### src/rtl/addsub_pipe.sv
// addsub_pipe: pipelined two's-complement adder/subtractor with a valid/ready stream.
// The operands are split into SLICE-bit lookahead slices, and one slice is resolved per stage.
// The slice carry is registered between stages. Operand bits not yet processed and sum
// bits already resolved travel through skew registers alongside each beat.
// Optional feature: define ADDSUB_PIPE_SAT_EN for signed saturation of the result.
module addsub_pipe #(
    parameter int WIDTH = 16,
    parameter int SLICE = 4
) (
    input  logic             clk,
    input  logic             rst_n,
    input  logic             in_valid,
    output logic             in_ready,
    input  logic [WIDTH-1:0] a,
    input  logic [WIDTH-1:0] b,
    input  logic             add_ctrl,
    output logic             out_valid,
    input  logic             out_ready,
    output logic [WIDTH-1:0] sum,
    output logic             c_out,
    output logic             ovf,
    output logic             zero,
    output logic             neg
);
    localparam int NSTG = WIDTH / SLICE;
    localparam int MSB  = WIDTH - 1;
    localparam int LW   = WIDTH - SLICE;

    // The skew registers are sized per stage, so the design needs at least two slices.
    if ((WIDTH % SLICE) != 0 || WIDTH < 8 || NSTG < 2) begin : g_param_chk
        $error("addsub_pipe: WIDTH must be a multiple of SLICE, at least 8, with two or more slices");
    end

    // Resolves one slice using generate/propagate lookahead. Returns {carry_out, sum}.
    function automatic logic [SLICE:0] cla_slice(input logic [SLICE-1:0] i_x,
                                                 input logic [SLICE-1:0] i_y,
                                                 input logic             i_c);
        logic [SLICE-1:0] l_g;
        logic [SLICE-1:0] l_p;
        logic [SLICE:0]   l_c;
        l_g    = i_x & i_y;
        l_p    = i_x ^ i_y;
        l_c    = '0;
        l_c[0] = i_c;
        for (int i = 0; i < SLICE; i++) begin
            l_c[i+1] = l_g[i] | (l_p[i] & l_c[i]);
        end
        return {l_c[SLICE], l_p ^ l_c[SLICE-1:0]};
    endfunction

    logic w_adv;
    logic r_out_v;

    // One global shift enable. A full pipe stalls as a whole, including its bubbles.
    assign w_adv    = ~r_out_v | out_ready;
    assign in_ready = w_adv;

    for (genvar k = 0; k < NSTG - 1; k++) begin : g_stg
        localparam int IW = WIDTH - k * SLICE;
        localparam int OW = IW - SLICE;
        localparam int SW = (k + 1) * SLICE;

        logic [IW-1:0]  w_pa;
        logic [IW-1:0]  w_pm;
        logic           w_pc;
        logic           w_pv;
        logic [SLICE:0] w_res;
        logic [SW-1:0]  w_snew;

        logic           r_v;
        logic           r_c;
        logic [OW-1:0]  r_a;
        logic [OW-1:0]  r_m;
        logic [SW-1:0]  r_s;

        if (k == 0) begin : g_src
            assign w_pa   = a;
            assign w_pm   = b ^ {WIDTH{~add_ctrl}};
            assign w_pc   = ~add_ctrl;
            assign w_pv   = in_valid;
            assign w_snew = w_res[SLICE-1:0];
        end else begin : g_src
            assign w_pa   = g_stg[k-1].r_a;
            assign w_pm   = g_stg[k-1].r_m;
            assign w_pc   = g_stg[k-1].r_c;
            assign w_pv   = g_stg[k-1].r_v;
            assign w_snew = {w_res[SLICE-1:0], g_stg[k-1].r_s};
        end

        assign w_res = cla_slice(w_pa[SLICE-1:0], w_pm[SLICE-1:0], w_pc);

        // Stage register. It shifts on the global enable and holds otherwise.
        always_ff @(posedge clk or negedge rst_n) begin
            if (!rst_n) begin
                r_v <= 1'b0;
                r_c <= 1'b0;
                r_a <= '0;
                r_m <= '0;
                r_s <= '0;
            end else if (w_adv) begin
                r_v <= w_pv;
                r_c <= w_res[SLICE];
                r_a <= w_pa[IW-1:SLICE];
                r_m <= w_pm[IW-1:SLICE];
                r_s <= w_snew;
            end
        end
    end

    logic [SLICE-1:0] w_fa;
    logic [SLICE-1:0] w_fm;
    logic             w_fc;
    logic             w_fv;
    logic [LW-1:0]    w_flo;
    logic [SLICE:0]   w_fres;
    logic [WIDTH-1:0] w_raw;
    logic [WIDTH-1:0] w_fsum;
    logic             w_fovf;

    assign w_fa   = g_stg[NSTG-2].r_a;
    assign w_fm   = g_stg[NSTG-2].r_m;
    assign w_fc   = g_stg[NSTG-2].r_c;
    assign w_fv   = g_stg[NSTG-2].r_v;
    assign w_flo  = g_stg[NSTG-2].r_s;
    assign w_fres = cla_slice(w_fa, w_fm, w_fc);
    assign w_raw  = {w_fres[SLICE-1:0], w_flo};

    // The top slice holds the MSBs of A and of the post-XOR B that are needed for signed overflow.
    assign w_fovf = (w_fa[SLICE-1] == w_fm[SLICE-1]) && (w_raw[MSB] != w_fa[SLICE-1]);

`ifdef ADDSUB_PIPE_SAT_EN
    // Clamp toward the sign of A on overflow. The carry is still the unsaturated one.
    always_comb begin
        w_fsum = w_raw;
        if (w_fovf) begin
            w_fsum = w_fa[SLICE-1] ? {1'b1, {(WIDTH-1){1'b0}}} : {1'b0, {(WIDTH-1){1'b1}}};
        end
    end
`else
    assign w_fsum = w_raw;
`endif

    logic [WIDTH-1:0] r_sum;
    logic             r_cout;
    logic             r_ovf;
    logic             r_zero;
    logic             r_neg;

    // Final stage: resolve the top slice and register the sum together with its flags.
    always_ff @(posedge clk or negedge rst_n) begin
        if (!rst_n) begin
            r_out_v <= 1'b0;
            r_sum   <= '0;
            r_cout  <= 1'b0;
            r_ovf   <= 1'b0;
            r_zero  <= 1'b0;
            r_neg   <= 1'b0;
        end else if (w_adv) begin
            r_out_v <= w_fv;
            r_sum   <= w_fsum;
            r_cout  <= w_fres[SLICE];
            r_ovf   <= w_fovf;
            r_zero  <= (w_fsum == '0);
            r_neg   <= w_fsum[MSB];
        end
    end

    assign out_valid = r_out_v;
    assign sum       = r_sum;
    assign c_out     = r_cout;
    assign ovf       = r_ovf;
    assign zero      = r_zero;
    assign neg       = r_neg;

endmodule

### config.mk
export PLATFORM = asap7
export DESIGN_NAME = addsub_pipe
export DESIGN_NICKNAME = d
export VERILOG_FILES = /design/src/rtl/addsub_pipe.sv
export SDC_FILE = /design/constraint.sdc
export NUM_CORES = 1
export LEC_CHECK = 0
export BUFFER_PORTS_ARGS = -buffer_cell BUFx3_ASAP7_75t_R
export CAP_MARGIN = 30
export CORE_MARGIN = 1.2
export CORE_UTILIZATION = 37
export CORNER = WC
export DETAILED_ROUTE_END_ITERATION = 6
export PLACE_DENSITY = 0.57
export SETUP_SLACK_MARGIN = 10.0
export SLEW_MARGIN = 20
export SYNTH_ARGS = -nofsm -noshare
export SYNTH_HDL_FRONTEND = slang
export SYNTH_SLANG_ARGS = --single-unit
### constraint.sdc
# times in ps, capacitances in fF
create_clock -name clk -period 450 [get_ports clk]
set_input_delay 90 -clock clk [delete_from_list [all_inputs] [get_ports clk]]
set_output_delay 90 -clock clk [all_outputs]
set_load 1 [all_outputs]
### asap7_excerpts/config.mk
# Excerpt of asap7/config.mk
# A value set with ?= is a default, which the design's own settings replace.
export DONT_USE_CELLS          = *x1p*_ASAP7* *xp*_ASAP7*
export DONT_USE_CELLS          += SDF* ICG*
export IO_PLACER_H             ?= M4
export IO_PLACER_V             ?= M5
export MIN_ROUTING_LAYER       ?= M2
export MIN_CLK_ROUTING_LAYER   ?= M4
export MAX_ROUTING_LAYER       ?= M7
### asap7_excerpts/tech.lef
# Excerpt of asap7/lef/asap7_tech_1x_201209.lef
LAYER M1
  TYPE ROUTING ;
  DIRECTION VERTICAL ;
  PITCH 0.036 ;
  WIDTH 0.018 ;
END M1
LAYER M2
  TYPE ROUTING ;
  DIRECTION HORIZONTAL ;
  WIDTH 0.018 ;
  PITCH 0.045 0.036 ;
END M2
LAYER M3
  TYPE ROUTING ;
  DIRECTION VERTICAL ;
  PITCH 0.036 ;
  WIDTH 0.018 ;
END M3
LAYER M4
  TYPE ROUTING ;
  DIRECTION HORIZONTAL ;
  PITCH 0.048 ;
  WIDTH 0.024 ;
END M4
LAYER M5
  TYPE ROUTING ;
  DIRECTION VERTICAL ;
  PITCH 0.048 ;
  WIDTH 0.024 ;
END M5
LAYER M6
  TYPE ROUTING ;
  DIRECTION HORIZONTAL ;
  PITCH 0.064 ;
  WIDTH 0.032 ;
END M6
LAYER M7
  TYPE ROUTING ;
  DIRECTION VERTICAL ;
  PITCH 0.064 ;
  WIDTH 0.032 ;
  TYPE ROUTING ;
  DIRECTION VERTICAL ;
END M7
# Excerpt of asap7/lef/asap7sc7p5t_28_R_1x_220121a.lef
SITE asap7sc7p5t
  CLASS CORE ;
  SIZE 0.054 BY 0.270 ;
END asap7sc7p5t
### asap7_excerpts/setRC.tcl
# Excerpt of asap7/setRC.tcl
# Resistance in kohm and capacitance in fF, per um of wire. Final timing uses extracted values instead.
set_layer_rc -layer M2 -resistance 4.62311E-02 -capacitance 1.84542E-01
set_layer_rc -layer M3 -resistance 3.63251E-02 -capacitance 1.53955E-01
set_layer_rc -layer M4 -resistance 2.03083E-02 -capacitance 1.89434E-01
set_layer_rc -layer M5 -resistance 1.93005E-02 -capacitance 1.71593E-01
set_layer_rc -layer M6 -resistance 1.18619E-02 -capacitance 1.76146E-01
set_layer_rc -layer M7 -resistance 1.25311E-02 -capacitance 1.47030E-01
set_wire_rc -signal -resistance 3.23151E-02 -capacitance 1.73323E-01
set_wire_rc -clock -resistance 5.13971E-02 -capacitance 1.44549E-01
### asap7_excerpts/cells.lib
/* Parts of the Liberty data used for synthesis and timing (excerpt, values as in the source). It
   holds, for a selection of cell families, the type with the most instances after synthesis (run
   1). Some cells of the worst setup path after synthesis (run 1) are included. Delay tables are
   given for some arcs of that path, cut to the rows and columns near its slews and loads. Where
   several tables fit an arc's edges, the slowest sets its delay; tables that set no delay on this
   path are left out. The other tables are samples, cut to their first index points. All files have
   the units and conditions of the first. Everything else is left out. */
/* asap7/lib/NLDM/asap7sc7p5t_AO_RVT_SS_nldm_211120.lib.gz */
library (asap7sc7p5t_AO_RVT_SS_nldm_211120) {
  delay_model : table_lookup;
  capacitive_load_unit (1,ff);
  leakage_power_unit : "1pW";
  time_unit : "1ps";
  voltage_unit : "1V";
  input_threshold_pct_fall : 50;
  input_threshold_pct_rise : 50;
  nom_temperature : 100;
  nom_voltage : 0.63;
  output_threshold_pct_fall : 50;
  output_threshold_pct_rise : 50;
  slew_lower_threshold_pct_fall : 10;
  slew_lower_threshold_pct_rise : 10;
  slew_upper_threshold_pct_fall : 90;
  slew_upper_threshold_pct_rise : 90;
  operating_conditions (PVT_0P63V_100C) {
    process : 1;
    temperature : 100;
    voltage : 0.63;
  }
  lu_table_template (delay_template_7x7_x1) {
    variable_1 : input_net_transition;
    variable_2 : total_output_net_capacitance;
  }
  cell (AO32x1_ASAP7_75t_R) {
    area : 0.11664;
    pin (Y) {
      direction : output;
      function : "(A1 * A2 * A3) + (B1 * B2)";
      timing () {
        related_pin : "A3";
        timing_sense : positive_unate;
        timing_type : combinational;
        when : "(A1 * A2 * B1 * !B2)";
        cell_rise (delay_template_7x7_x1) {
          index_1 ("10, 20, 40, 80");
          index_2 ("0.72, 1.44");
          values ( \
            "34.5884, 40.4984", \
            "36.7287, 42.633", \
            "40.5242, 46.4387", \
            "46.6712, 52.7477" \
          );
        }
      }
    }
    pin (A1) {
      direction : input;
      capacitance : 0.466978;
      rise_capacitance : 0.464106;
      fall_capacitance : 0.466978;
    }
    pin (A2) {
      direction : input;
      capacitance : 0.382854;
      rise_capacitance : 0.382854;
      fall_capacitance : 0.380172;
    }
    pin (A3) {
      direction : input;
      capacitance : 0.431154;
      rise_capacitance : 0.431154;
      fall_capacitance : 0.427334;
    }
    pin (B1) {
      direction : input;
      capacitance : 0.415392;
      rise_capacitance : 0.415392;
      fall_capacitance : 0.415157;
    }
    pin (B2) {
      direction : input;
      capacitance : 0.373094;
      rise_capacitance : 0.373094;
      fall_capacitance : 0.368904;
    }
  }
}
/* asap7/lib/NLDM/asap7sc7p5t_INVBUF_RVT_SS_nldm_220122.lib.gz */
library (asap7sc7p5t_INVBUF_RVT_SS_nldm_211120) {
  lu_table_template (delay_template_7x7_x1) {
    variable_1 : input_net_transition;
    variable_2 : total_output_net_capacitance;
  }
  cell (BUFx2_ASAP7_75t_R) {
    area : 0.0729;
    pin (Y) {
      direction : output;
      function : "A";
      timing () {
        related_pin : "A";
        timing_sense : positive_unate;
        timing_type : combinational;
        cell_rise (delay_template_7x7_x1) {
          index_1 ("5, 10, 20");
          index_2 ("1.44, 2.88, 5.76");
          values ( \
            "24.4071, 29.7048, 39.3654", \
            "26.3042, 31.6256, 41.1868", \
            "29.897, 35.1704, 44.8399" \
          );
        }
      }
    }
    pin (A) {
      direction : input;
      capacitance : 0.5065;
      rise_capacitance : 0.5065;
      fall_capacitance : 0.506375;
    }
  }
  cell (INVx1_ASAP7_75t_R) {
    area : 0.04374;
    leakage_power () {
      value : 707.158;
    }
    pin (Y) {
      direction : output;
      function : "!A";
      timing () {
        related_pin : "A";
        timing_sense : negative_unate;
        timing_type : combinational;
        cell_fall (delay_template_7x7_x1) {
          index_1 ("10, 20, 40, 80");
          index_2 ("0.72, 1.44, 2.88");
          values ( \
            "10.0385, 13.475, 20.5114", \
            "13.3213, 17.2632, 24.2587", \
            "17.9629, 23.5335, 31.9242", \
            "24.2246, 32.2549, 44.0278" \
          );
        }
      }
    }
    pin (A) {
      direction : input;
      capacitance : 0.578766;
      rise_capacitance : 0.578766;
      fall_capacitance : 0.578112;
    }
  }
}
/* asap7/lib/NLDM/asap7sc7p5t_OA_RVT_SS_nldm_211120.lib.gz */
library (asap7sc7p5t_OA_RVT_SS_nldm_211120) {
  cell (OA21x2_ASAP7_75t_R) {
    area : 0.10206;
    leakage_power () {
      value : 2495.68;
    }
    pin (Y) {
      direction : output;
      function : "(A1 * B) + (A2 * B)";
    }
    pin (A1) {
      direction : input;
      capacitance : 0.513005;
      rise_capacitance : 0.508331;
      fall_capacitance : 0.513005;
    }
    pin (A2) {
      direction : input;
      capacitance : 0.542924;
      rise_capacitance : 0.542924;
      fall_capacitance : 0.542145;
    }
    pin (B) {
      direction : input;
      capacitance : 0.531608;
      rise_capacitance : 0.531608;
      fall_capacitance : 0.525547;
    }
  }
}
/* asap7/lib/NLDM/asap7sc7p5t_SEQ_RVT_SS_nldm_220123.lib */
library (asap7sc7p5t_SEQ_RVT_SS_nldm_220123) {
  lu_table_template (delay_template_7x7) {
    variable_1 : input_net_transition;
    variable_2 : total_output_net_capacitance;
  }
  power_lut_template (passive_power_template_7x1) {
    variable_1 : input_transition_time;
  }
  cell (DFFASRHQNx1_ASAP7_75t_R) {
    area : 0.37908;
    leakage_power () {
      value : 4004.39;
    }
    pin (QN) {
      direction : output;
      function : "IQN";
      timing () {
        related_pin : "CLK";
        timing_sense : non_unate;
        timing_type : rising_edge;
        cell_rise (delay_template_7x7) {
          index_1 ("5, 10");
          index_2 ("0.72, 1.44");
          values ( \
            "75.4111, 83.5419", \
            "77.2531, 85.3986" \
          );
        }
      }
    }
    pin (CLK) {
      direction : input;
      capacitance : 0.433982;
      rise_capacitance : 0.433982;
      fall_capacitance : 0.433396;
      internal_power () {
        when : "(!D * !RESETN * !SETN * !QN)";
        rise_power (passive_power_template_7x1) {
          index_1 ("5, 10, 20");
          values ( \
            "0.212268, 0.210696, 0.208206" \
          );
        }
      }
    }
    pin (D) {
      direction : input;
      capacitance : 0.527811;
      rise_capacitance : 0.527811;
      fall_capacitance : 0.521693;
    }
    pin (RESETN) {
      direction : input;
      capacitance : 0.704025;
      rise_capacitance : 0.704025;
      fall_capacitance : 0.701066;
    }
    pin (SETN) {
      direction : input;
      capacitance : 1.02641;
      rise_capacitance : 1.02641;
      fall_capacitance : 1.0259;
    }
    ff (IQN,IQNN) {
      clear : "!SETN";
      clocked_on : "CLK";
      next_state : "!D";
      preset : "!RESETN";
    }
  }
}
/* asap7/lib/NLDM/asap7sc7p5t_SIMPLE_RVT_SS_nldm_211120.lib.gz */
library (asap7sc7p5t_SIMPLE_RVT_SS_nldm_211120) {
  lu_table_template (delay_template_7x7_x1) {
    variable_1 : input_net_transition;
    variable_2 : total_output_net_capacitance;
  }
  cell (AND2x2_ASAP7_75t_R) {
    area : 0.08748;
    leakage_power () {
      value : 2258.46;
    }
    pin (Y) {
      direction : output;
      function : "(A * B)";
    }
    pin (A) {
      direction : input;
      capacitance : 0.447496;
      rise_capacitance : 0.447496;
      fall_capacitance : 0.437154;
    }
    pin (B) {
      direction : input;
      capacitance : 0.490388;
      rise_capacitance : 0.489888;
      fall_capacitance : 0.490388;
    }
  }
  cell (AND4x1_ASAP7_75t_R) {
    area : 0.10206;
    pin (Y) {
      direction : output;
      function : "(A * B * C * D)";
      timing () {
        related_pin : "A";
        timing_sense : positive_unate;
        timing_type : combinational;
        cell_rise (delay_template_7x7_x1) {
          index_1 ("40, 80, 160");
          index_2 ("0.72, 1.44, 2.88");
          values ( \
            "48.3751, 54.798, 65.6762", \
            "58.105, 64.7437, 75.8849", \
            "72.2912, 79.0489, 90.3428" \
          );
        }
      }
    }
    pin (A) {
      direction : input;
      capacitance : 0.553061;
      rise_capacitance : 0.552403;
      fall_capacitance : 0.553061;
    }
    pin (B) {
      direction : input;
      capacitance : 0.510941;
      rise_capacitance : 0.510941;
      fall_capacitance : 0.502132;
    }
    pin (C) {
      direction : input;
      capacitance : 0.507309;
      rise_capacitance : 0.507309;
      fall_capacitance : 0.496968;
    }
    pin (D) {
      direction : input;
      capacitance : 0.526481;
      rise_capacitance : 0.526481;
      fall_capacitance : 0.514802;
    }
  }
  cell (FAx1_ASAP7_75t_R) {
    area : 0.20412;
    pin (CON) {
      direction : output;
      function : "(!A * !B) + (!A * !CI) + (!B * !CI)";
      timing () {
        related_pin : "B";
        timing_sense : negative_unate;
        timing_type : combinational;
        when : "(!A * CI)";
        cell_rise (delay_template_7x7_x1) {
          index_1 ("20, 40");
          index_2 ("0.72, 1.44");
          values ( \
            "35.271, 44.8425", \
            "41.2688, 50.8346" \
          );
        }
      }
    }
    pin (SN) {
      direction : output;
      function : "(A * B * !CI) + (A * !B * CI) + (!A * B * CI) + (!A * !B * !CI)";
    }
    pin (A) {
      direction : input;
      capacitance : 1.68142;
      rise_capacitance : 1.68142;
      fall_capacitance : 1.67812;
    }
    pin (B) {
      direction : input;
      capacitance : 1.83977;
      rise_capacitance : 1.83875;
      fall_capacitance : 1.83977;
    }
    pin (CI) {
      direction : input;
      capacitance : 1.3961;
      rise_capacitance : 1.3915;
      fall_capacitance : 1.3961;
    }
  }
  cell (NAND2x1_ASAP7_75t_R) {
    area : 0.08748;
    leakage_power () {
      value : 1019.9;
    }
    pin (Y) {
      direction : output;
      function : "(!A) + (!B)";
    }
    pin (A) {
      direction : input;
      capacitance : 0.924899;
      rise_capacitance : 0.924899;
      fall_capacitance : 0.89242;
    }
    pin (B) {
      direction : input;
      capacitance : 0.924444;
      rise_capacitance : 0.924352;
      fall_capacitance : 0.924444;
    }
  }
}
Word-level counts from Yosys, hierarchy flattened
Cells that the tools add are included.

Equal/unequal tests: 2. Bitwise operators: 48. Reduce and logical (&&, ||, !) cells: 2.

Operators by type and width (count): 4-bit bitwise XOR (8); 1-bit OR (17); 1-bit bitwise AND (16); 4-bit bitwise AND (4); 16-bit zero test (1); 16-bit bitwise XOR (1); 1-bit NOT (2); 1-bit equality test (1); 1-bit logical AND (1); 1-bit inequality test (1).

Register bits: 99. Output and inout bits: 22. Word-level logic and storage cells: 73.

Longest topological paths before layout
Gate-level depths: netlist (run 1).

Depth after elaboration: 11. Mapped depth: 11. Mapped depth without buffers: 10.

Worst setup path after synthesis (run 1)
Ideal clock, no wire load.

Path kind: reg-to-reg. From: reg g_stg[2].r_a[0]. To: reg r_zero, in the netlist zero. Setup time: 33.3 ps. Arrival time: 487.2 ps. Slack: -70.5 ps. Cell stages (with the launch flop): 12. Buffers on the path: 1. Period minus slack after synthesis: 520.5 ps. Cell sequence: DFFASRHQNx1 > INVx1 > FAx1 > INVx1 > FAx1 > INVx1 > FAx1 > INVx1 > FAx1 > AND4x1 > AO32x1 > BUFx2.

Cells in the longest elaborated chain, start to end: 9. Elaborated cells between the ends (all ways): 10. Those cells by class: bitwise (9); reduce/logical (1).

Ends and longest elaborated chain: start, declared (RTL line 72) `logic [OW-1:0] r_a;`; start signal, assigned (RTL line 103) `r_a <= w_pa[IW-1:SLICE];`; 4-bit bitwise XOR (RTL line 42) `l_p = i_x ^ i_y;`; 1-bit bitwise AND (RTL line 46) `l_c[i+1] = l_g[i] | (l_p[i] & l_c[i]);`; 1-bit OR (RTL line 46); 1-bit bitwise AND (RTL line 46); 1-bit OR (RTL line 46); 1-bit bitwise AND (RTL line 46); 1-bit OR (RTL line 46); 4-bit bitwise XOR * (RTL line 48) `return {l_c[SLICE], l_p ^ l_c[SLICE-1:0]};`; 16-bit zero test * (RTL line 163) `r_zero <= (w_fsum == '0);`; end signal, assigned (RTL line 163); end, declared (RTL line 146) `logic r_zero;`.

Mark *: on every way between the ends. The rest lies on a longest branch, timed or not. A chain may end at the register's enable or synchronous reset.

Worst setup path after layout (run 1)
From: reg g_stg[2].r_a[0]. To: reg r_sum[15], in the netlist sum[15].

Cells in the longest elaborated chain, start to end: 8. Elaborated cells between the ends (all ways): 9. Those cells by class: bitwise (9).

Ends and longest elaborated chain: 4-bit bitwise XOR (RTL line 42); 1-bit bitwise AND (RTL line 46); 1-bit OR * (RTL line 46); 1-bit bitwise AND * (RTL line 46); 1-bit OR * (RTL line 46); 1-bit bitwise AND * (RTL line 46); 1-bit OR * (RTL line 46); 4-bit bitwise XOR * (RTL line 48); end signal, assigned (RTL line 160) `r_sum <= w_fsum;`; end, declared (RTL line 143) `logic [WIDTH-1:0] r_sum;`.

Marked as above.

Cells and area after synthesis (run 1), for the excerpt's cell types
Instances and area: DFFASRHQNx1 (count 98, area 37.150 um2); INVx1 (count 58, area 2.537 um2); AND2x2 (count 42, area 3.674 um2); NAND2x1 (count 36, area 3.149 um2); OA21x2 (count 34, area 3.470 um2); FAx1 (count 15, area 3.062 um2); BUFx2 (count 7, area 0.510 um2); AND4x1 (count 3, area 0.306 um2); AO32x1 (count 1, area 0.117 um2); other types (15) (count 122, area 13.457 um2); total (count 416, area 67.432 um2).

Worst setup path after synthesis (run 1), arc by arc
Ideal clock, no wire load.

Path kind: reg-to-reg. Launch clock arrival: 0.0 ps.

Arc by arc: DFFASRHQNx1 (pins CLK to QN, edges rise to rise, slew at the input 0.0 ps, load capacitance 0.58 fF, cell delay 72.0 ps); INVx1 (pins A to Y, edges rise to fall, slew at the input 27.7 ps, load capacitance 2.35 fF, cell delay 24.4 ps); FAx1 (pins B to CON, edges fall to rise, slew at the input 29.0 ps, load capacitance 0.58 fF, cell delay 36.1 ps); INVx1 (pins A to Y, edges rise to fall, slew at the input 52.3 ps, load capacitance 1.40 fF, cell delay 25.8 ps); FAx1 (pins CI to CON, edges fall to rise, slew at the input 26.8 ps, load capacitance 0.58 fF, cell delay 32.3 ps); INVx1 (pins A to Y, edges rise to fall, slew at the input 52.5 ps, load capacitance 1.40 fF, cell delay 25.9 ps); FAx1 (pins CI to CON, edges fall to rise, slew at the input 26.9 ps, load capacitance 1.09 fF, cell delay 39.0 ps); INVx1 (pins A to Y, edges rise to fall, slew at the input 64.9 ps, load capacitance 1.90 fF, cell delay 32.3 ps); FAx1 (pins CI to SN, edges fall to rise, slew at the input 34.3 ps, load capacitance 1.48 fF, cell delay 80.7 ps); AND4x1 (pins A to Y, edges rise to rise, slew at the input 89.8 ps, load capacitance 0.43 fF, cell delay 57.2 ps); AO32x1 (pins A3 to Y, edges rise to rise, slew at the input 20.9 ps, load capacitance 0.51 fF, cell delay 35.1 ps); BUFx2 (pins A to Y, edges rise to rise, slew at the input 19.9 ps, load capacitance 0.53 fF, cell delay 26.5 ps).

Arrival time: 487.2 ps. Data required time: 416.7 ps. Slack: -70.5 ps.

==> metrics list, run 1 <==
- The via count of the first global-routing pass is 3825.
- Input and output buffers added on the ports amount to 58.
- The die covers 253 µm².
- The worst setup path is captured at a flop.
* TritonCTS clock tree: built
- Starting utilization of the core area: 37.9%
- Detailed placement ended at an HPWL of 763 µm.
- For this run, the post-layout net count is 632.
- Run status: complete, but fails checks
- Global route total overflow: 0
- In the post-route analysis, the smallest setup slack over all paths is -60.2 ps.
- Die Width: 15.9 µm
- STA puts the critical path data arrival time at 582 ps.
- The detailed router put a total of 461 µm of wire on M2.
* Wire length of the first global-routing pass: 1790 µm
* Length of routed M4 wiring: 73 µm
* Core region area: 178 µm²
- Final routed DRC violation total: 0
* H-tree levels: 3
* ANT nets after route: 0
- Hold_ws: 16.1 ps
- Worst-path maximum fanout: 2
* Max clock buf depth: 2
- VDD IR max: 2780 µV
- Total clock buffers created by CTS: 9
- Worst min path class: in -> reg
- At the end of the flow the core is filled with cells to 45.6%.
- Final worst clock skew: 6.03 ps
- Dominant register cell in the synthesized netlist: DFFASRHQNx1_ASAP7_75t_R
* Mapped Avg Cell Area: 0.162 µm²
* Total I/O pin count: 59
- Across the run, the number of max-cap violations was 0.
* Wire length per cell: 1.57 µm
- For this run, the detailed router's first-pass iteration total came to 3.
- Post-synthesis cell count: 416
- Slew margin rel.: 43.5%
* Detailed-route wire length: 1070 µm
* CTS Root Buffer Type: BUFx4_ASAP7_75t_R
- Filler Cells Inserted: 955
- Proportion of synthesized chip area in sequential cells: 55.1%
* Proportion of layout cells with a drive suffix above 1: 33.7%
* Final Hold Vio Count: 0
* Number of sinks on the clock net: 98
- The final critical path takes up 113% of the cycle.
- Routed M3 length: 485 µm
- Total power draw: 0.886 mW
- Tightest Pin Transition: 181 ps
- The final route contains 3876 vias.
* Final Wtd Congestion: 0.517
- Growth of design area from synthesis to finish: 20.4%
- Dividing total power by cell area gives a power density of 10900 nW/µm².
- The detailed router finished its first iteration with 48 violations.
- For this run, the number of Yosys warnings is 1.
* FMAX: 1.96 GHz
* Count of state elements after synthesis: 98
- Worst setup path category: reg -> reg
- Proportion of register bits with asynchronous set or reset after synthesis: 100%
- Min Clock Period, post-route: 510 ps
- Global routing used 5.51% of the available tracks.
* Setup slack at placement: -67.7 ps
- Largest net degree at the start of global routing: 48
- Number of distinct library cells after synthesis: 24
- Setup violations remaining at the end of the flow were counted as 3.
- Depth of the worst register-to-register path: 11
* Cell area after technology mapping: 67.4 µm²
- Leaving out fill and tap cells, the most frequent cells in the layout are 98 x DFFASRHQNx1_ASAP7_75t_R, 98 x TIEHIx1_ASAP7_75t_R, 60 x BUFx3_ASAP7_75t_R, 52 x INVx1_ASAP7_75t_R, 42 x AND2x2_ASAP7_75t_R.
- Violations in the final reports: setup timing
* Crit path launch type: flop
- Worst Path Required: 522 ps
* Clock-pin slew reported for the worst setup and hold paths after clock tree synthesis: 40 ps
- Clock latency on the worst-skew pair, taken at its later pin, is 96 ps.
- P_leak: 684 nW
- CTS hold repair buffers: 0
- Counting instances, the worst hold path has a depth of 2.
- Unrepaired setup endpoints after global routing: true
- The max-slew violation count was 0.
- After detailed routing, the number of vias per cell comes to 5.67.
- The die is 15.9 µm tall.
* Standard-cell rows: 49
- The repair_antennas step left the layout with diodes totalling 0.
-- layer usage --
layer  up-vias  global-route usage [%]  share of wire, %
M5           0                    2.25               4.7
M1        1480                       -                 -
M7           -                       0                 0
M4          39                    2.08               6.8
M2        2211                    12.9                43
M3         146                    10.0                45
M6           0                       0                 0
-- cell usage after synthesis (2+ instances only) --
| library cell | n | area (µm²) |
|---|---|---|
| OA21x2_ASAP7_75t_R | 34 | 3.47 |
| XOR2x2_ASAP7_75t_R | 2 | 0.321 |
| AND2x2_ASAP7_75t_R | 42 | 3.67 |
| BUFx3_ASAP7_75t_R | 12 | 1.05 |
| FAx1_ASAP7_75t_R | 15 | 3.06 |
| INVx1_ASAP7_75t_R | 58 | 2.54 |
| AND4x1_ASAP7_75t_R | 3 | 0.306 |
| AO21x1_ASAP7_75t_R | 29 | 2.54 |
| BUFx2_ASAP7_75t_R | 7 | 0.510 |
| AND3x1_ASAP7_75t_R | 2 | 0.175 |
| BUFx12f_ASAP7_75t_R | 2 | 0.525 |
| BUFx6f_ASAP7_75t_R | 2 | 0.292 |
| DFFASRHQNx1_ASAP7_75t_R | 98 | 37.1 |
| NOR2x1_ASAP7_75t_R | 20 | 1.75 |
| XNOR2x2_ASAP7_75t_R | 14 | 2.25 |
| AOI21x1_ASAP7_75t_R | 33 | 3.85 |
| NAND2x1_ASAP7_75t_R | 36 | 3.15 |
-- per-stage QoR --
| step | instance area [µm²] | cells | setup TNS, ps |
|---|---|---|---|
| 3_3_place_gp | 79.0 | 663 | -105 |
| 6_report | 81.2 | 683 | -140 |
| 4_1_cts | 81.0 | 681 | -120 |
| 2_1_floorplan | 72.0 | 513 | -86.4 |
| 5_1_grt | 81.2 | 683 | -241 |
| 3_5_place_dp | 79.0 | 663 | -125 |
-- cell families (layout without fill, tap and decap cells) --
family                     after synthesis  count (layout)  synth area share, %
DFF                                     98              98                 55.1
other                                    1              98               0.0649
buffers and inverters                   83             155                 7.57
xor gates and xnor gates                16              16                 3.81
and+or+nand+nor                        105             105                 13.8
adders and majority gates               15              15                 4.54
AOI/OAI and AO/OA                       98              98                 15.1
-- sequential cells by signal (all words and copies together) (netlist names) --
signal     count
g_stg.r_s     24
c_out          1
out_valid      1
g_stg.r_c      3
ovf            1
sum           16
g_stg.r_m     24
zero           1
g_stg.r_a     24
g_stg.r_v      3
-- cell type report --
type	count	area, µm²	area share [%]
Sequential cell	98	37.1	45.8
Multi-Input combinational cell	234	25.1	31.0
Timing Repair Buffer	79	7.12	8.77
Tie cell	98	4.29	5.28
Tap cell	98	2.86	3.52
Inverter	59	2.77	3.41
Clock buffer	15	1.69	2.08
Timing Repair inverter	1	0.0875	0.108
Clock inverter	1	0.0729	0.0898
-- report_power, final --
part	total (mW)	internal (mW)	switching (mW)
combinational	0.392	0.202	0.189
clock	0.115	0.0529	0.0617
sequential	0.380	0.330	0.0492
-- critical path, stage by stage, from the launching register on --
cell and delay [ps]:
DFFASRHQNx1_ASAP7_75t_R 92, INVx2_ASAP7_75t_R 20, FAx1_ASAP7_75t_R 35, INVx1_ASAP7_75t_R 27
FAx1_ASAP7_75t_R 33, INVx1_ASAP7_75t_R 27, FAx1_ASAP7_75t_R 41, INVx1_ASAP7_75t_R 34
FAx1_ASAP7_75t_R 85, BUFx3_ASAP7_75t_R 44, NAND2x1_ASAP7_75t_R 14, OA21x2_ASAP7_75t_R 36
-- path summary, 6_finish.rpt --
check                              endpoint       startpoint  slack, ps
max                                 sum[15]  g_stg[2].r_a[0]        -60
max reg2reg                         sum[15]  g_stg[2].r_a[0]        -60
min                        g_stg[0].r_a[10]            a[14]         16
min reg2reg                 g_stg[2].r_s[5]  g_stg[1].r_s[5]         76
max in group asynchronous   g_stg[2].r_a[1]            rst_n        269
min in group asynchronous  g_stg[0].r_m[10]            rst_n         20
-- timing repair --
item,4_1_cts,5_1_grt
setup buffers,2,1
gates resized for setup,2,3
pin swaps,1,0
gates cloned,0,1
endpoints found under the setup margin,5,8
Power figures use the tool's default switching activity.
==> run 2, diff against run 1 <==
- ABC_AREA: default -> 1
- PLACE_DENSITY: 0.57 -> 0.56
==> run 2 against run 1 <==
Compared with the run above:
- the flow still finishes with violations (setup timing)
- combinational power grew 9.2%
- die area grew 0.95%
- clock power grew 11%
- sequential power is essentially flat
- register-to-register slack lost 5 ps
- via count grew 5.1%
- critical path type unchanged
- critical endpoint is now zero
- largest power group unchanged
==> metrics list, run 2 <==
* ANT nets after route: 0 (unchanged)
* Clock latency at the later pin of the worst-skew pair: 96 ps (about the same)
* Setup slack at placement: -70.8 ps (-3.14 ps)
* Post-route fraction of the period consumed by the critical path: 115% (+1.2 points)
- The minimum period implied by the final worst setup slack is 516 ps (+5.45 ps).
* Final setup violation count: 2 (-1)
- The final-report hold violation count was 0 (unchanged).
- The minimum setup slack in the final design was -65.6 ps (-5.45 ps).
- The clock network fraction of design power was 13.7% (+0.8 points).
- CTS Root Buffer Type: BUFx4_ASAP7_75t_R
* Top library cells by usage in the layout, fill and taps aside: 98 x DFFASRHQNx1_ASAP7_75t_R, 98 x TIEHIx1_ASAP7_75t_R, 64 x BUFx3_ASAP7_75t_R, 62 x NOR2x1_ASAP7_75t_R, 60 x AO21x1_ASAP7_75t_R
* CP dominant cell by count: FAx1_ASAP7_75t_R
- Unrepaired setup endpoints after global routing: true
- The share of flip-flops with an asynchronous set or reset after synthesis is 100% (unchanged).
- The required time of the worst setup path came to 519 ps (-3 ps).
- The number of library cell types mapped by synthesis was 24 (unchanged).
* CTS hold repair buffers: 0 (unchanged)
- Core region area: 179 µm² (+0.40%)
- Vias in the first global route: 3752 (-1.9%)
* H-tree levels: 3 (unchanged)
* Run status: complete, but fails checks
* DR vias: 4072 (+5.1%)
* Proportion of synthesized chip area in sequential cells: 54.5% (-0.61 points)
- FMAX: 1.94 GHz (-1.1%)
- The area of the mapped netlist was 68.2 µm² (+1.1%).
- Nets: 651 (+3.0%)
- Die Width: 16.0 µm (+0.47%)
- The layout overhead on the synthesized area was 20.3% (about the same).
- The highest net fanout along the worst path was 2 (unchanged).
- The largest clock skew in the final design is 6.49 ps (+0.458 ps).
- Post-synthesis cell count: 436 (+4.8%)
- Power density relative to cell area: 11400 nW/µm² (+4.4%)
- The HPWL after detailed placement was 810 µm (+6.1%).
- The number of max-cap violations is 0 (unchanged).
- Walking the worst path, the cells encountered are INVx2 -> FAx1 -> INVx1 -> FAx1 -> INVx1 -> FAx1 -> INVx1 -> FAx1 -> BUFx3 -> NAND2x1 -> NOR2x1 -> NAND2x1 -> OAI21x1.
- Detailed-route wire length: 1120 µm (+4.6%)
- Largest net degree at the start of global routing: 73 (+52%)
- P_leak: 688 nW (+0.60%)
* GRT Util Overall: 5.57% (+0.064 points)
* Power share of the combinational group: 45.8% (+1.6 points)
- The number of I/O port buffers was 58 (unchanged).
- The number of top-level design ports is 59 (unchanged).
* Number of max-slew violations in the final report: 0 (unchanged)
* Most area-hungry cell type in the Yosys netlist: DFFASRHQNx1_ASAP7_75t_R
* Crit path launch type: flop
- Worst-path cell with the longest stage delay: DFFASRHQNx1_ASAP7_75t_R
- The critical path data arrival time was 585 ps (+3 ps).
- Leading cell type by number of instances after synthesis: DFFASRHQNx1_ASAP7_75t_R
- The power share of the sequential group is 40.5% (-2.4 points).
* Number of warnings printed during yosys synthesis: 1 (unchanged)
- Number of sinks on the clock net: 98 (unchanged)
* Die Height: 16.0 µm (+0.47%)
- The finished layout cell area was 82.0 µm² (+1.1%).
- Slew margin rel.: 31.9% (-12 points)
- The area share of the leading cell type in the synthesized netlist came to 54.5% (-0.61 points).
* Die area: 255 µm² (+0.95%)
- Yosys attributes the largest share of cell area to DFFASRHQNx1_ASAP7_75t_R 54%, NOR2x1_ASAP7_75t_R 8.1%, AO21x1_ASAP7_75t_R 7.7%.
- The worst voltage drop across the vdd grid came to 2680 µV (-3.6%).
* Proportion of layout cells with a drive suffix above 1: 23.8% (-9.8 points)
- The number of DRC violations after detailed routing came to 0 (unchanged).
- Clock-pin slew reported for the worst setup and hold paths after clock tree synthesis: 43 ps (+4 ps)
* Top flop regs: g_stg.r_a x24, g_stg.r_m x24, g_stg.r_s x24
- The switching power as a share of total power was 35.9% (+2.0 points).
- In the synthesized netlist, the cells that appear most often are 98 x DFFASRHQNx1_ASAP7_75t_R, 65 x INVx1_ASAP7_75t_R, 63 x NOR2x1_ASAP7_75t_R.
- CP Capture Type: flop
- Cell Int Power: 0.598 mW (+2.3%)
* First-pass detailed-route iteration total: 3 (unchanged)
- Starting utilization of the core area: 38.2% (+0.27 points)
- The number of diodes added for antenna fixing is 0 (unchanged).
- Tightest Pin Transition: 218 ps (+37.3 ps)
* Count of state elements after synthesis: 98 (unchanged)
- The standard-cell row count came to 49 (unchanged).
* Violations in the final reports: setup timing
- The placer's final routability congestion estimate is 0.505 (-2.3%).
- Worst min path class: in -> async
- The number of CTS-inserted buffers was 9 (unchanged).
* Mapped Avg Cell Area: 0.156 µm² (-3.5%)
* Worst setup path category: reg -> reg
* Max clock buf depth: 2 (unchanged)
* Wire length of the first global-routing pass: 1870 µm (+4.1%)
- The average wire length per cell after detail routing came to 1.60 µm (+1.7%).
* Global route total overflow: 0 (unchanged)
* TritonCTS clock tree: built
- The iteration-0 DRC count of the detailed router is 143 (+200%).
* Switching power: 0.336 mW (+12%)
- The critical path's largest stage delay came to 94 ps (+2 ps).
* Number of vias per cell: 5.80 (+2.2%)
- For this run, the leading register cell type out of synthesis is DFFASRHQNx1_ASAP7_75t_R.
* Standard cell area after detailed placement: 79.4 µm² (+0.48%)
==> run 2: changes by cell type in the layout (fill, tap and decap cells not counted), sizes merged, moves of 25 or more <==
| cell | delta |
|---|---|
| OAI21 | +28 |
| NOR2 | +43 |
| AOI21 | -33 |
| OR3 | +25 |
| OA21 | -32 |
| AND2 | -33 |
| AO21 | +41 |
==> run 2: cell families (layout without fill, tap and decap cells) <==
kind of cell,after synthesis,in the layout,synth area share (%)
flip-flops,98,98,54.5
buffers and inverters,93,164,8.15
adder cells (fa/ha/maj),15,15,4.49
XOR/XNOR,15,15,3.53
AND/OR/NAND/NOR,113,113,14.8
AO/OA/AOI/OAI,101,101,14.5
other,1,98,0.0641
==> run 2: final cells by class <==
class | instances | area (µm²)
clock buffer | 13 | 1.74
clock inverter | 3 | 0.306
fill | 926 | 96.6
inverter | 66 | 3.00
multi-input combinational | 244 | 25.5
sequential | 98 | 37.1
tap | 98 | 2.86
tie | 98 | 4.29
timing repair buffer | 82 | 7.20
==> run 2: power by group through the flow <==
| stage | sequential [mW] | clock [mW] | combinational, mW |
|---|---|---|---|
| after detailed placement | 0.384 | 0 | 0.412 |
| after floorplan | 0.376 | 0 | 0.341 |
| after global placement | 0.383 | 0 | 0.409 |
| after CTS | 0.379 | 0.132 | 0.424 |
| final | 0.378 | 0.128 | 0.428 |
| after global routing | 0.384 | 0.138 | 0.458 |
==> run 2: per-stage QoR <==
stage / power [mW] / utilization (%) / hold WS [ps] / TNS (ps) / cells
final: 0.935 / 45.9 / 13.2 / -122 / 702
after global routing: 0.979 / 45.9 / 4.19 / -184 / 702
after CTS: 0.935 / 45.8 / 9.40 / -119 / 701
after detailed placement: 0.796 / 44.5 / 79.0 / -129 / 682
after global placement: 0.792 / 44.5 / 78.6 / -113 / 682
after floorplan: 0.717 / - / 61.8 / -66.6 / 533
==> run 2: final timing paths <==
| check | startpoint | endpoint | slack (ps) | cells past startpoint |
|---|---|---|---|---|
| setup / recovery | g_stg[2].r_m[0] | zero | -66 | 13 |
| hold / removal | rst_n | sum[14] | 13 | 1 |
| setup reg to reg | g_stg[2].r_m[0] | zero | -66 | 13 |
| hold reg to reg | g_stg[1].r_s[5] | g_stg[2].r_s[5] | 75 | 1 |
| max in group asynchronous | rst_n | g_stg[1].r_m[1] | 280 | 2 |
| min in group clk | in_valid | g_stg[0].r_v | 15 | 2 |
==> run 2: layer usage <==
layer / routed length, µm / track usage, % / vias up
M7: 0 / 0 / -
M6: 0 / 0 / 0
M5: 42 / 2.49 / 0
M4: 68 / 1.58 / 39
M3: 522 / 10.1 / 161
M2: 486 / 13.3 / 2328
M1: - / - / 1544
==> run 2: critical path: cells and delay by family, from the launching register on <==
| family | cells | cell delay [ps] |
|---|---|---|
| compound gates | 1 | 17 |
| fa+ha+maj | 4 | 179 |
| buf+inv | 5 | 147 |
| flops | 1 | 94 |
| simple gates | 3 | 50 |
==> run 2: what timing repair did <==
| item | 4_1_cts | 5_1_grt |
|---|---|---|
| setup endpoints to repair | 5 | 8 |
| resized for setup | 4 | 9 |
| setup buffers | 3 | 2 |
| pin swaps | 4 | 3 |
==> run 3, diff against run 2 <==
- PLACE_DENSITY: 0.56 -> 0.55
- clock period: 450 -> 630 ps (I/O delays scaled with it)
==> run 3 against run 2 <==
Compared with the run above:
- the run now ends clean
- highest routed layer unchanged
- sequential share of layout area up 0.44 points
- utilization down 0.44 points
- worst setup slack better by 160 ps
- fmax down 3.2%
- largest power group unchanged
- global-route usage up 0.087 points
- wire length up 0.71%
- combinational power down 33%
==> metrics list, run 3 (synthesized netlist as in run 2, its figures left out) <==
- The flow ran to the end, and the final reports show no timing, DRC or antenna violations.
- The path depth of the worst reg2reg path was 12 (-1).
- FMAX: 1.88 GHz (-3.2%)
* Number of sinks on the clock net: 98 (unchanged)
* Tightest Pin Transition: 166 ps (-51.8 ps)
* Total I/O pin count: 59 (unchanged)
- GRT Util Overall: 5.66% (+0.087 points)
- The post-layout instance count excluding filler cells came to 687 (-2.1%).
- The number of resized instances in the post-cts repair step was 0 (-4).
* VDD IR max: 2010 µV (-25%)
* Die area: 255 µm² (unchanged)
- Reg2Reg Setup Slack: 97 ps (+163 ps)
- Worst min path class: in -> async
* Min Clock Period, post-route: 533 ps (+17.3 ps)
* Final Hold Vio Count: 0 (unchanged)
- The overall power after layout is 0.630 mW (-33%).
- Worst-path cell with the longest stage delay: FAx1_ASAP7_75t_R
- The required time of the worst setup path is 721 ps (+202 ps).
* Critical path, cell by cell: INVx1 -> FAx1 -> INVx1 -> FAx1 -> INVx1 -> FAx1 -> INVx1 -> FAx1 -> NAND2x1 -> NOR2x1 -> NAND2x1 -> OAI21x1
* Final worst clock skew: 5.81 ps (-0.678 ps)
- Post-route fraction of the period consumed by the critical path: 84.6% (-30 points)
- The total of endpoints with negative setup slack in the final report was 0 (-2).
- By startpoint and endpoint, the worst setup path is classified as reg -> reg.
- The global-route wire length before repair is 1900 µm (+2.0%).
- Vias in the first global route: 3759 (+0.19%)
- CP Capture Type: flop
- Length of routed M4 wiring: 66 µm (-2.9%)
- The die width came to 16.0 µm (unchanged).
* DR vias: 3963 (-2.7%)
* Slew margin rel.: 48.1% (+16 points)
- The number of max-cap violations came to 0 (unchanged).
* TritonCTS clock tree: built
- The total iterations of the first detailed-routing run came to 3 (unchanged).
* CTS hold repair buffers: 0 (unchanged)
* Unrepaired setup endpoints after global routing: false
* Cell total after placement: 669 (-1.9%)
- The clock latency at the later pin of the worst-skew pair came to 96 ps (about the same).
- The HPWL after detailed placement came to 784 µm (-3.2%).
- Post-CTS Setup Repair Bufs: 0 (-3)
- Growth of design area from synthesis to finish: 19.2%
- Final Wtd Congestion: 0.512 (+1.3%)
- The length of routed M3 wiring was 530 µm (+1.5%).
* WP data arrival: 624 ps (+39 ps)
* Max clock buf depth: 2 (unchanged)
* Die Height: 16.0 µm (unchanged)
* Nets: 638 (-2.0%)
- The via density per instance came to 5.77 (-0.55%).
- Hold_ws: 34.7 ps (+21.4 ps)
- The M2 routed wirelength after detailed routing came to 491 µm (+1.0%).
* Detailed-route wire length: 1130 µm (+0.71%)
- The worst setup path is launched from a flop.
* Wire length per cell: 1.64 µm (+2.9%)
* Standard-cell rows: 49 (unchanged)
- Proportion of layout cells with a drive suffix above 1: 20.7% (-3.1 points)
- The maximum number of pins on one net before global-route repair was 96 (+32%).
- The number of CTS-inserted buffers is 9 (unchanged).
* Worst-path maximum fanout: 2 (unchanged)
* Reg2reg end: zero
* Global route total overflow: 0 (unchanged)
* # diodes: 0 (unchanged)
- Maximum single-stage delay on the critical path: 105 ps (+12 ps)
- The number of DRC violations after detailed routing was 0 (unchanged).
* Origin of the critical flop-to-flop path: g_stg[2].r_a[0]
- The number of nets with antenna violations after detailed routing was 0 (unchanged).
* Accumulated negative setup slack: 0 ps (+122 ps)
* Top flop regs: g_stg.r_a x24, g_stg.r_m x24, g_stg.r_s x24
* Core region area: 179 µm² (unchanged)
* Power density relative to cell area: 7750 nW/µm² (-32%)
- Number of buffers inserted by port buffering: 58 (unchanged)
- H-tree levels: 3 (unchanged)
* CTS Root Buffer Type: BUFx4_ASAP7_75t_R
- P_leak: 686 nW (-0.19%)
- Starting utilization of the core area: 38.2% (unchanged)
* Top library cells by usage in the layout, fill and taps aside: 98 x DFFASRHQNx1_ASAP7_75t_R, 98 x TIEHIx1_ASAP7_75t_R, 65 x INVx1_ASAP7_75t_R, 63 x NOR2x1_ASAP7_75t_R, 60 x AO21x1_ASAP7_75t_R
* Number of max-slew violations in the final report: 0 (unchanged)
- The clock-pin slew reported for the worst setup and hold paths after clock tree synthesis was 40 ps (-4 ps).
* Initial DRC Count: 174 (+22%)
-- run 3: cell type report --
type	count	area, µm²
tie	98	4.29
inverter	66	2.92
tap	98	2.86
multi-input combinational	244	25.4
fill	945	97.4
sequential	98	37.1
clock buffer	14	1.39
timing repair buffer	69	7.22
-- run 3: how the worst max path moves through the flow --
stage                    startpoint              end  slack, ps  depth (start not counted)
global route        g_stg[2].r_a[0]             zero         58                         12
global placement    g_stg[2].r_a[0]             zero        110                         12
CTS                 g_stg[2].r_a[0]             zero         91                         12
floorplan                  add_ctrl  g_stg[0].r_s[3]        105                          8
finish              g_stg[2].r_a[0]             zero         97                         12
detailed placement  g_stg[2].r_a[0]             zero         97                         12
-- run 3: through the flow --
stage               utilization, %  setup slack [ps]  instance area (µm²)
floorplan                        -               105                 72.4
global placement              43.9               110                 78.4
detailed placement            43.9              97.1                 78.4
CTS                           44.7              90.7                 79.8
global route                  45.5              57.5                 81.3
finish                        45.5              97.1                 81.3
-- run 3: where the power goes --
part	internal, mW	switching (mW)
Sequential	0.233	0.0360
Combinational	0.138	0.150
Clock	0.0291	0.0430
Total	0.400	0.229
-- run 3: routing by layer --
metal	share of wire [%]	track usage, %	vias to the layer above
M1	-	-	1516
M5	3.5	2.35	0
M3	47	10.3	156
M4	5.9	1.45	36
M7	0	0	-
M6	0	0	0
M2	44	13.8	2255
-- run 3: critical path: cells and delay by family (launching register included) --
family / cells / cell delay (ps)
buffers and inverters: 4 / 113
and+or+nand+nor: 3 / 94
AOI/OAI and AO/OA: 1 / 15
adders and majority gates: 4 / 217
DFF: 1 / 88
